### config.mk
export PLATFORM = asap7
export DESIGN_NAME = mem_port_arbiter
export DESIGN_NICKNAME = d
export VERILOG_FILES = /design/src/rtl/mem_port_arbiter.sv
export SDC_FILE = /design/constraint.sdc
export NUM_CORES = 1
export LEC_CHECK = 0
export CORE_MARGIN = 1.5
export CORE_UTILIZATION = 40
export CORNER = WC
export DETAILED_ROUTE_END_ITERATION = 8
export DONT_BUFFER_PORTS = 1
export GPL_TIMING_DRIVEN = 0
export PLACE_DENSITY = 0.63
export SYNTH_ARGS = -nofsm -noshare
export SYNTH_HDL_FRONTEND = slang
export SYNTH_SLANG_ARGS = --single-unit
export TNS_END_PERCENT = 50
### constraint.sdc
# times in ps, capacitances in fF
create_clock -name clk -period 2520 [get_ports clk]
set_input_delay 504 -clock clk [delete_from_list [all_inputs] [get_ports clk]]
set_output_delay 504 -clock clk [all_outputs]
set_load 10 [all_outputs]
### src/rtl/mem_port_arbiter.sv
// Shares one memory port between fetch and data requesters, one transaction outstanding: combinational grant,
// memReq next cycle, valid one cycle after memAck; requesters hold Req until Gnt. Bus timeout under MEM_TIMEOUT_EN.
module mem_port_arbiter #(
  parameter int DATA_BURST_MAX = 4,
  parameter int TIMEOUT_CYCLES = 256
) (
  input  logic        clk,
  input  logic        reset,
  input  logic        enable,
  input  logic        flush,
  input  logic        ifReq,
  input  logic [31:0] ifAddr,
  output logic        ifGnt,
  output logic        ifValid,
  output logic [31:0] ifData,
  output logic        ifErr,
  input  logic        dReq,
  input  logic        dWe,
  input  logic [1:0]  dSize,
  input  logic [31:0] dAddr,
  input  logic [31:0] dWData,
  output logic        dGnt,
  output logic        dValid,
  output logic [31:0] dRData,
  output logic        dErr,
  output logic        memReq,
  output logic        memWe,
  output logic [1:0]  memSize,
  output logic [31:0] memAddr,
  output logic [31:0] memWData,
  input  logic        memAck,
  input  logic [31:0] memRData,
  output logic        busError
);

  typedef enum logic [1:0] {
    IDLE,
    FETCH,
    DATA
`ifdef MEM_TIMEOUT_EN
    , TOERR
`endif
  } state_t;

  state_t     state;
  logic [3:0] burst_cnt;
  logic       suppress;
  logic       if_err_q;
  logic       d_err_q;
  logic       arb_ok;
  logic       fetch_win;
  logic       data_win;
  logic       if_mis;
  logic       d_mis;

`ifdef MEM_TIMEOUT_EN
  localparam int TO_W = $clog2(TIMEOUT_CYCLES + 1);
  logic [TO_W-1:0] to_cnt;
  logic            bus_err_q;
  assign busError = bus_err_q;
`else
  assign busError = 1'b0;
`endif

  // Grants are decided combinationally so the Gnt pulse lands in the same cycle the fields are sampled.
  assign arb_ok    = (state == IDLE) && enable && !reset;
  assign fetch_win = arb_ok && ifReq && !flush &&
                     (!dReq || burst_cnt == 4'(DATA_BURST_MAX));
  assign data_win  = arb_ok && dReq && !fetch_win;
  assign if_mis    = ifAddr[1:0] != 2'b00;

  always_comb begin
    d_mis = 1'b0;
    case (dSize)
      2'b00:   d_mis = 1'b0;
      2'b01:   d_mis = dAddr[0];
      2'b10:   d_mis = dAddr[1:0] != 2'b00;
      default: d_mis = 1'b1;
    endcase
  end

  assign ifGnt = fetch_win;
  assign dGnt  = data_win;
  assign ifErr = (fetch_win && if_mis) || if_err_q;
  assign dErr  = (data_win && d_mis) || d_err_q;

  always_ff @(posedge clk or posedge reset) begin
    if (reset) begin
      state     <= IDLE;
      burst_cnt <= 4'd0;
      suppress  <= 1'b0;
      if_err_q  <= 1'b0;
      d_err_q   <= 1'b0;
      ifValid   <= 1'b0;
      ifData    <= 32'h0;
      dValid    <= 1'b0;
      dRData    <= 32'h0;
      memReq    <= 1'b0;
      memWe     <= 1'b0;
      memSize   <= 2'b00;
      memAddr   <= 32'h0;
      memWData  <= 32'h0;
`ifdef MEM_TIMEOUT_EN
      to_cnt    <= '0;
      bus_err_q <= 1'b0;
`endif
    end else begin
      ifValid  <= 1'b0;
      dValid   <= 1'b0;
      if_err_q <= 1'b0;
      d_err_q  <= 1'b0;

      if (fetch_win)
        burst_cnt <= 4'd0;
      else if (data_win && ifReq && burst_cnt != 4'(DATA_BURST_MAX))
        burst_cnt <= burst_cnt + 4'd1;

      case (state)
        IDLE: begin
          if (fetch_win && !if_mis) begin
            state    <= FETCH;
            memReq   <= 1'b1;
            memWe    <= 1'b0;
            memSize  <= 2'b10;
            memAddr  <= ifAddr;
            memWData <= 32'h0;
            suppress <= 1'b0;
`ifdef MEM_TIMEOUT_EN
            to_cnt   <= '0;
`endif
          end else if (data_win && !d_mis) begin
            state    <= DATA;
            memReq   <= 1'b1;
            memWe    <= dWe;
            memSize  <= dSize;
            memAddr  <= dAddr;
            memWData <= dWData;
`ifdef MEM_TIMEOUT_EN
            to_cnt   <= '0;
`endif
          end
        end

        FETCH, DATA: begin
          // A flush anywhere in the fetch window kills its valid, even if it drops before memAck.
          if (state == FETCH)
            suppress <= suppress || flush;
          if (memAck) begin
            memReq <= 1'b0;
            state  <= IDLE;
            if (state == FETCH) begin
              ifValid <= !(suppress || flush);
              if (!(suppress || flush))
                ifData <= memRData;
            end else begin
              dValid <= 1'b1;
              dRData <= memWe ? 32'h0 : memRData;
            end
          end
`ifdef MEM_TIMEOUT_EN
          else if (to_cnt == TO_W'(TIMEOUT_CYCLES - 1)) begin
            memReq    <= 1'b0;
            bus_err_q <= 1'b1;
            state     <= TOERR;
            if (state == FETCH)
              if_err_q <= 1'b1;
            else
              d_err_q <= 1'b1;
          end else begin
            to_cnt <= to_cnt + 1'b1;
          end
`endif
        end

`ifdef MEM_TIMEOUT_EN
        TOERR: state <= IDLE;
`endif

        default: state <= IDLE;
      endcase
    end
  end

endmodule
### asap7_excerpts/config.mk
# Some lines of asap7/config.mk
# A value set with ?= is a default, which the design's own settings replace.
export DONT_USE_CELLS          = *x1p*_ASAP7* *xp*_ASAP7*
export DONT_USE_CELLS          += SDF* ICG*
export MIN_ROUTING_LAYER       ?= M2
export MIN_CLK_ROUTING_LAYER   ?= M4
export MAX_ROUTING_LAYER       ?= M7
### asap7_excerpts/tech.lef
# Some lines of asap7/lef/asap7_tech_1x_201209.lef
LAYER M2
  TYPE ROUTING ;
  DIRECTION HORIZONTAL ;
  WIDTH 0.018 ;
  PITCH 0.045 0.036 ;
END M2
LAYER M3
  TYPE ROUTING ;
  DIRECTION VERTICAL ;
  PITCH 0.036 ;
  WIDTH 0.018 ;
END M3
LAYER M4
  TYPE ROUTING ;
  DIRECTION HORIZONTAL ;
  PITCH 0.048 ;
  WIDTH 0.024 ;
END M4
LAYER M5
  TYPE ROUTING ;
  DIRECTION VERTICAL ;
  PITCH 0.048 ;
  WIDTH 0.024 ;
END M5
LAYER M6
  TYPE ROUTING ;
  DIRECTION HORIZONTAL ;
  PITCH 0.064 ;
  WIDTH 0.032 ;
END M6
LAYER M7
  TYPE ROUTING ;
  DIRECTION VERTICAL ;
  PITCH 0.064 ;
  WIDTH 0.032 ;
  TYPE ROUTING ;
  DIRECTION VERTICAL ;
END M7
# Some lines of asap7/lef/asap7sc7p5t_28_R_1x_220121a.lef
SITE asap7sc7p5t
  CLASS CORE ;
  SIZE 0.054 BY 0.270 ;
END asap7sc7p5t
### asap7_excerpts/setRC.tcl
# Some lines of asap7/setRC.tcl
# kohm/um and fF/um, for estimates until the routed wires are extracted.
set_layer_rc -layer M2 -resistance 4.62311E-02 -capacitance 1.84542E-01
set_layer_rc -layer M3 -resistance 3.63251E-02 -capacitance 1.53955E-01
set_layer_rc -layer M4 -resistance 2.03083E-02 -capacitance 1.89434E-01
set_layer_rc -layer M5 -resistance 1.93005E-02 -capacitance 1.71593E-01
set_layer_rc -layer M6 -resistance 1.18619E-02 -capacitance 1.76146E-01
set_layer_rc -layer M7 -resistance 1.25311E-02 -capacitance 1.47030E-01
set_wire_rc -signal -resistance 3.23151E-02 -capacitance 1.73323E-01
set_wire_rc -clock -resistance 5.13971E-02 -capacitance 1.44549E-01
### asap7_excerpts/cells.lib
/* An excerpt, not the whole library; the values are those that the flow read. It holds, for a
   selection of cell families, the type with the most instances after synthesis. Some cells of the
   worst setup path after layout are included. Some of that path's arcs have their delay table, with
   only the index points near the path's slews and loads. Further tables are examples, with their
   first few index points only. All files have the units and conditions of the first. Other cells,
   attributes and tables are omitted. */
/* asap7/lib/NLDM/asap7sc7p5t_INVBUF_RVT_SS_nldm_220122.lib.gz */
library (asap7sc7p5t_INVBUF_RVT_SS_nldm_211120) {
  delay_model : table_lookup;
  capacitive_load_unit (1,ff);
  leakage_power_unit : "1pW";
  time_unit : "1ps";
  voltage_unit : "1V";
  nom_temperature : 100;
  nom_voltage : 0.63;
  operating_conditions (PVT_0P63V_100C) {
    process : 1;
    temperature : 100;
    voltage : 0.63;
  }
  lu_table_template (delay_template_7x7_x1) {
    variable_1 : input_net_transition;
    variable_2 : total_output_net_capacitance;
  }
  cell (BUFx24_ASAP7_75t_R) {
    area : 0.4374;
    pin (Y) {
      direction : output;
      function : "A";
      max_capacitance : 1474.56;
      timing () {
        related_pin : "A";
        timing_sense : positive_unate;
        timing_type : combinational;
        cell_rise (delay_template_7x7_x1) {
          index_1 ("80, 160");
          index_2 ("23.04, 46.08, 92.16");
          values ( \
            "61.0444, 69.3758, 84.1965", \
            "79.106, 87.7935, 102.736" \
          );
        }
      }
    }
    pin (A) {
      direction : input;
      capacitance : 2.18565;
    }
  }
  cell (BUFx2_ASAP7_75t_R) {
    area : 0.0729;
    pin (Y) {
      direction : output;
      function : "A";
      max_capacitance : 92.16;
      timing () {
        related_pin : "A";
        timing_sense : positive_unate;
        timing_type : combinational;
        cell_rise (delay_template_7x7_x1) {
          index_1 ("40, 80");
          index_2 ("5.76, 11.52");
          values ( \
            "51.6744, 70.2806", \
            "62.1418, 80.8792" \
          );
        }
      }
    }
    pin (A) {
      direction : input;
      capacitance : 0.5065;
    }
  }
  cell (INVx1_ASAP7_75t_R) {
    area : 0.04374;
    leakage_power () {
      value : 707.158;
    }
    pin (Y) {
      direction : output;
      function : "!A";
      max_capacitance : 46.08;
    }
    pin (A) {
      direction : input;
      capacitance : 0.578766;
    }
  }
  cell (INVx6_ASAP7_75t_R) {
    area : 0.11664;
    pin (Y) {
      direction : output;
      function : "!A";
      max_capacitance : 368.64;
      timing () {
        related_pin : "A";
        timing_sense : negative_unate;
        timing_type : combinational;
        cell_rise (delay_template_7x7_x1) {
          index_1 ("5, 10");
          index_2 ("23.04, 46.08, 92.16");
          values ( \
            "29.6893, 54.5058, 104.109", \
            "31.5107, 56.3457, 105.836" \
          );
        }
      }
    }
    pin (A) {
      direction : input;
      capacitance : 3.23191;
    }
  }
}
/* asap7/lib/NLDM/asap7sc7p5t_SEQ_RVT_SS_nldm_220123.lib */
library (asap7sc7p5t_SEQ_RVT_SS_nldm_220123) {
  power_lut_template (passive_power_template_7x1) {
    variable_1 : input_transition_time;
  }
  cell (DFFASRHQNx1_ASAP7_75t_R) {
    area : 0.37908;
    leakage_power () {
      value : 4004.39;
    }
    pin (QN) {
      direction : output;
      function : "IQN";
      max_capacitance : 46.08;
    }
    pin (CLK) {
      direction : input;
      capacitance : 0.433982;
      internal_power () {
        when : "(!D * !RESETN * !SETN * !QN)";
        rise_power (passive_power_template_7x1) {
          index_1 ("5, 10, 20");
          values ( \
            "0.212268, 0.210696, 0.208206" \
          );
        }
      }
    }
    pin (D) {
      direction : input;
      capacitance : 0.527811;
    }
    pin (RESETN) {
      direction : input;
      capacitance : 0.704025;
    }
    pin (SETN) {
      direction : input;
      capacitance : 1.02641;
    }
    ff (IQN,IQNN) {
      clear : "!SETN";
      clocked_on : "CLK";
      next_state : "!D";
      preset : "!RESETN";
    }
  }
}
/* asap7/lib/NLDM/asap7sc7p5t_SIMPLE_RVT_SS_nldm_211120.lib.gz */
library (asap7sc7p5t_SIMPLE_RVT_SS_nldm_211120) {
  lu_table_template (delay_template_7x7_x1) {
    variable_1 : input_net_transition;
    variable_2 : total_output_net_capacitance;
  }
  cell (AND3x1_ASAP7_75t_R) {
    area : 0.08748;
    pin (Y) {
      direction : output;
      function : "(A * B * C)";
      max_capacitance : 46.08;
      timing () {
        related_pin : "B";
        timing_sense : positive_unate;
        timing_type : combinational;
        cell_rise (delay_template_7x7_x1) {
          index_1 ("40, 80, 160");
          index_2 ("2.88, 5.76, 11.52");
          values ( \
            "58.1606, 77.1528, 114.174", \
            "66.2877, 85.4191, 122.484", \
            "78.0918, 97.4716, 134.817" \
          );
        }
      }
    }
    pin (A) {
      direction : input;
      capacitance : 0.548668;
    }
    pin (B) {
      direction : input;
      capacitance : 0.511133;
    }
    pin (C) {
      direction : input;
      capacitance : 0.510343;
    }
  }
  cell (AND4x1_ASAP7_75t_R) {
    area : 0.10206;
    leakage_power () {
      value : 1383.4;
    }
    pin (Y) {
      direction : output;
      function : "(A * B * C * D)";
      max_capacitance : 46.08;
      timing () {
        related_pin : "C";
        timing_sense : positive_unate;
        timing_type : combinational;
        cell_rise (delay_template_7x7_x1) {
          index_1 ("40, 80");
          index_2 ("2.88, 5.76");
          values ( \
            "67.2773, 86.8373", \
            "74.4758, 94.2059" \
          );
        }
      }
    }
    pin (A) {
      direction : input;
      capacitance : 0.553061;
    }
    pin (B) {
      direction : input;
      capacitance : 0.510941;
    }
    pin (C) {
      direction : input;
      capacitance : 0.507309;
    }
    pin (D) {
      direction : input;
      capacitance : 0.526481;
    }
  }
}
### After elaboration in Yosys (flattened, before gate mapping)

Index checks and enable logic that the tools add are counted.

* RAM bits: 0
* memories kept: 0
* word-level logic and storage cells: 90
* output and inout port bits: 139
* latch bits: 0
* bits in read-only memories: 0
* flip-flop bits (word level): 141
* input port bits: 138

* $lt $le $gt $ge: 0
* eq/ne operators: 10
* add/subtract/negate cells: 1
* multipliers: 0
* shift operators: 0
* bitwise logic cells: 2
* div/mod/pow operators: 0
* reductions and logical operators: 36
* mux-type cells: 29

Operators with widths (number)
* 32-bit two-way mux: 5
* 1-bit logical AND: 13
* 1-bit two-way mux: 13
* 2-bit two-way mux: 5
* 2-bit nonzero test: 5
* 3-bit AND reduction: 3
* 4-bit two-way mux: 2
* 1-bit logical NOT: 7
* 4-bit by 1-bit adder with 4-bit output (second input constant): 1
* 2-bit by 1-bit == test with 1-bit output (second input constant): 2
* 2-bit == test (second input constant): 2
* 4-bit by 3-bit == test with 1-bit output (second input constant): 1
* 2-bit logical NOT: 2
* 2-bit inequality test (second input constant): 2
* 4-bit by 3-bit inequality test with 1-bit output (second input constant): 1
* 1-bit one-hot mux with 2 select lines: 2
* 2-bit one-hot mux with 2 select lines: 1
* 2-bit AND reduction: 2
* 4-bit AND reduction: 1
* 3-bit by 1-bit inequality test with 1-bit output (second input constant): 1
* 1-bit one-hot mux with 3 select lines: 1
* 1-bit logical OR: 2
* 2-bit by 1-bit inequality test with 1-bit output (second input constant): 1
* 1-bit NOT: 2
* 2-bit OR reduction: 1

### Logic depth before layout (Yosys ltp)

* depth in word-level cells: 12
* depth in mapped cells: 7
* depth with buffers taken out: 5

### Worst setup path before layout

No wires, ideal clock.

* kind: in2out
* start: input reset
* end: output dErr
* path buffers: 1
* stages on the path: 4
* setup slack: 884.2 ps
* arrival: 1131.8 ps
* cell sequence: INVx2 AND4x1 BUFx2 AND3x1

* cells in the longest elaborated chain, start to end: 8
* elaborated cells on any way between the ends: 9
* those cells by class: reduce/logical (9)

Ends and longest elaborated chain
* from (decl): line 8 `input logic reset,`
* 1-bit logical NOT (no line) (*)
* 1-bit logical AND (*): line 66 `assign arb_ok = (state == IDLE) && enable && !reset;`
* 1-bit logical AND (3 in a row): line 67 `assign fetch_win = arb_ok && ifReq && !flush &&`
* 1-bit logical NOT: line 69 `assign data_win = arb_ok && dReq && !fetch_win;`
* 1-bit logical AND (*): line 69
* 1-bit logical AND (*): line 85 `assign dErr = (data_win && d_mis) || d_err_q;`
* to (decl): line 25 `output logic dErr,`

Mark *: on every way between the ends. The rest lies on a longest branch, timed or not.

### Worst setup path after layout

Ends and elaborated chain as after synthesis.

### Use of the excerpt's cells after synthesis

Cells by type
* INVx1: number 175, total area 7.654 um^2
* DFFASRHQNx1: number 141, total area 53.450 um^2
* AND4x1: number 68, total area 6.940 um^2
* BUFx2: number 45, total area 3.280 um^2
* AND3x1: number 37, total area 3.237 um^2
* types not in the excerpt (30): number 265, total area 37.325 um^2
* all cells: number 731, total area 111.887 um^2

### Worst setup path after layout, arc by arc

Loads are pin plus wire capacitance. Wire resistance can move a delay away from a plain table lookup.

* kind: in2out
* input arrival: 504.0 ps

Arcs
* INVx6: pins A to Y, edges fall to rise, input wire delay 0.5 ps, input slew 1.7 ps, load capacitance 41.19 fF, arc delay 36.0 ps
* BUFx24: pins A to Y, edges rise to rise, input wire delay 1.6 ps, input slew 115.1 ps, load capacitance 39.99 fF, arc delay 68.5 ps
* AND4x1: pins C to Y, edges rise to rise, input wire delay 0.8 ps, input slew 45.6 ps, load capacitance 4.27 fF, arc delay 77.5 ps
* BUFx2: pins A to Y, edges rise to rise, input wire delay 0.6 ps, input slew 73.8 ps, load capacitance 7.14 fF, arc delay 64.0 ps
* AND3x1: pins B to Y, edges rise to rise, input wire delay 0.2 ps, input slew 59.9 ps, load capacitance 10.86 fF, arc delay 112.6 ps

* arrival: 868.8 ps
* data required time: 2016.0 ps
* setup slack: 1147.2 ps

==> results.toml <==
[floorplan]
die_area_um2 = 389
die_w_um = 19.7
rows = 61
initial_core_util_pct = 40.7
die_h_um = 19.7
ioPinCount = 277
core_area_um2 = 275

[worst_setup_path]
crit_path_end = "dErr"
rr_startpoint = "state[1]"
required_ps = 2016
reg2regPathDepth = 6
crit_start = "reset"
crit_path_start_kind = "input port"
critical_path_class = "in2out"
endpoint_kind = "primary output"
worstPathMaxFanout = 47
arrival_ps = 869
rrSetupSlack_ps = 2031
r2r_end = "memWData[16]"

[clocking]
cts-hold-fix-buffers = 0
cts_buffer_depth = 2
cts_resized = 0
htreeDepth = 4
cts_post_setup_buffers_inserted = 0
numCtsBuffers = 17
clock_latency_ps = 125
cts-root-buf = "BUFx4"
clk_pin_slew_ps = 22
cts_sinks = 141
cts_tree = "built"

[routing]
dr_wl_m4_um = 486
routedWlPerCell_um = 2.79
drc = 0
antenna_left = 0
viasPerCell = 7.37
drtIter0Drc = 190
wl_m3_um = 1180
wirelength_um = 2870
drtPass1Iterations = 4
wl_m2_um = 940
vias = 7564

[timing]
finalSetupViolCount = 0
slew_headroom_pct = 37.6
slew_violations = 0
max_freq_mhz = 728
period_minus_slack_ps = 1373
hold_slack_ps = 106
fin_worst_skew_ps = 8.52
rsz0062_at_grt = "no"
tightest_slew_ps = 200
final_hold_viol_count = 0
tns_ps = 0
min_period_over_period_pct = 54.5

[grt]
grt_pass1_wl_um = 4060
grt_overflow_total = 0
grt_use_m4_pct = 6.40
grt-busiest-layer = "M2"
grt_usage_pct = 8.61
grt_use_m2_pct = 16.9
grt_pass1_vias = 6691
grt_max_degree = 56
grt_use_m3_pct = 15.2

[yosys]
synth_cells = 731
ys_ff_latch = 141
ys_top_cells_by_area = "DFFASRHQNx1 48%, AO31x2 7.9%, INVx1 6.8%"
synth.avg_cell_area_um2 = 0.153
yosysTopAreaCellShare_pct = 47.8
yosysSeqAreaShare_pct = 47.8
synth.distinct_cells = 35
yosysWarnings = 1
synthesis.area_um2 = 112
synth_top_cell_by_area = "DFFASRHQNx1"

[power]
irDropWorstVdd_mv = 0.926
powerDensity_mw_per_mm2 = 1630
p_leak_uw = 1.14

[place]
dp_hpwl_um = 2280
port_buffers = 0
place.gp.congestion = 0.558

[layout]
num_antenna_cells = 0
drive_gt1_share_pct = 27.4
final_nets = 1030
areaGrowthSynthToFinish_pct = 14.0
final.fill_count = 1379

[worst_hold_path]
hp-class = "reg2reg"

[job]
cap_violations = 0

[status]
status = "finished clean"
-- sequential cells by signal, indices dropped and copies added (netlist names) --
register / count
memWe: 1
memReq: 1
ifValid: 1
state: 2
memSize: 2
memWData: 32
dValid: 1
dRData: 32
suppress: 1
burst_cnt: 4
memAddr: 32
ifData: 32
-- synth_stat cells --
cell type and instances:
OA21x2 33, OR3x1 6, AO32x1 2, OR5x1 4, AO21x1 37, BUFx12f 4, TIELOx1 1, AO31x2 38
AOI221x1 13, AND4x1 68, NOR2x1 4, BUFx2 45, AO211x2 1, DFFASRHQNx1 141, OR2x2 34, AND2x2 6
TIEHIx1 1, BUFx3 13, OA211x2 3, AO22x1 2, INVx1 175, AND3x1 37, NAND2x1 1, INVx2 1
OAI21x1 2, AO221x1 15, AND5x1 2, NAND2x2 1, AOI21x1 1, OA31x2 31, NOR3x1 1, XNOR2x2 1
AND2x4 1, BUFx6f 2, OR4x1 4
-- metal layers --
metal | part of all wire [%] | vias up
M7 | 0 | -
M2 | 33 | 4085
M1 | - | 2661
M3 | 41 | 630
M6 | 0 | 0
M5 | 9.1 | 4
M4 | 17 | 184
-- kinds of logic (layout without fill, tap and decap cells) --
logic type                Yosys count  after routing  synth area share [%]
AOI/OAI and AO/OA                 178            178                  25.5
xor gates and xnor gates            1              1                 0.143
buffers and inverters             240            274                  12.0
DFF                               141            141                  47.8
other                               2            142                0.0782
and+or+nand+nor                   169            169                  14.5
-- cell usage in the layout, fill, tap and decap left out, types with 3 or more instances in the layout --
cell,instances
INVx3,3
INVx1,175
AO31x2,38
TIEHIx1,141
OA21x2,33
OA211x2,3
AND4x1,68
AO221x1,15
OR5x1,4
DFFASRHQNx1,141
INVx6,4
OR4x1,4
AOI221x1,13
OA31x2,31
NOR2x1,4
BUFx3,13
BUFx10,17
AND2x2,6
AO21x1,37
INVx4,4
BUFx12f,4
AND3x1,37
BUFx2,46
OR2x2,34
OR3x1,6
-- critical path, cell delays in order --
cell	delay [ps]
INVx6	36
BUFx24	69
AND4x1	78
BUFx2	64
AND3x1	113
-- stage by stage --
stage	instances	util [%]	power [uW]	setup slack [ps]	cell area (um2)
after floorplan	871	-	152	884	118
final	1027	46.4	207	1147	128
after CTS	1027	46.4	209	1134	128
after global placement	993	44.2	159	745	122
after detailed placement	995	44.6	160	1135	123
after global routing	1027	46.4	214	1122	128
-- final cells by class --
type	instances	area [um2]	share of cell area, %
clock inverter	11	1.02	0.800
inverter	176	7.77	6.09
buffer	64	5.76	4.52
tie	142	6.21	4.87
timing repair buffer	2	0.875	0.686
clock buffer	21	3.99	3.13
multi-input combinational	348	44.9	35.2
tap	122	3.56	2.79
sequential	141	53.5	41.9
-- where the power goes --
part           switching (uW)  internal (uW)  leakage (uW)  total (uW)
clock network            21.5           27.4        0.0983        49.0
logic                    70.3           20.3         0.720        91.3
registers                5.02           61.9         0.319        67.2
-- worst min-delay path by stage --
stage | to | slack, ps | cells after the start | startpoint
final | suppress | 106 | 2 | suppress
after global placement | suppress | 105 | 2 | suppress
after global routing | suppress | 112 | 2 | suppress
after floorplan | suppress | 102 | 2 | suppress
after detailed placement | suppress | 108 | 2 | suppress
after CTS | suppress | 108 | 2 | suppress
(Power assumes the default switching activity.)
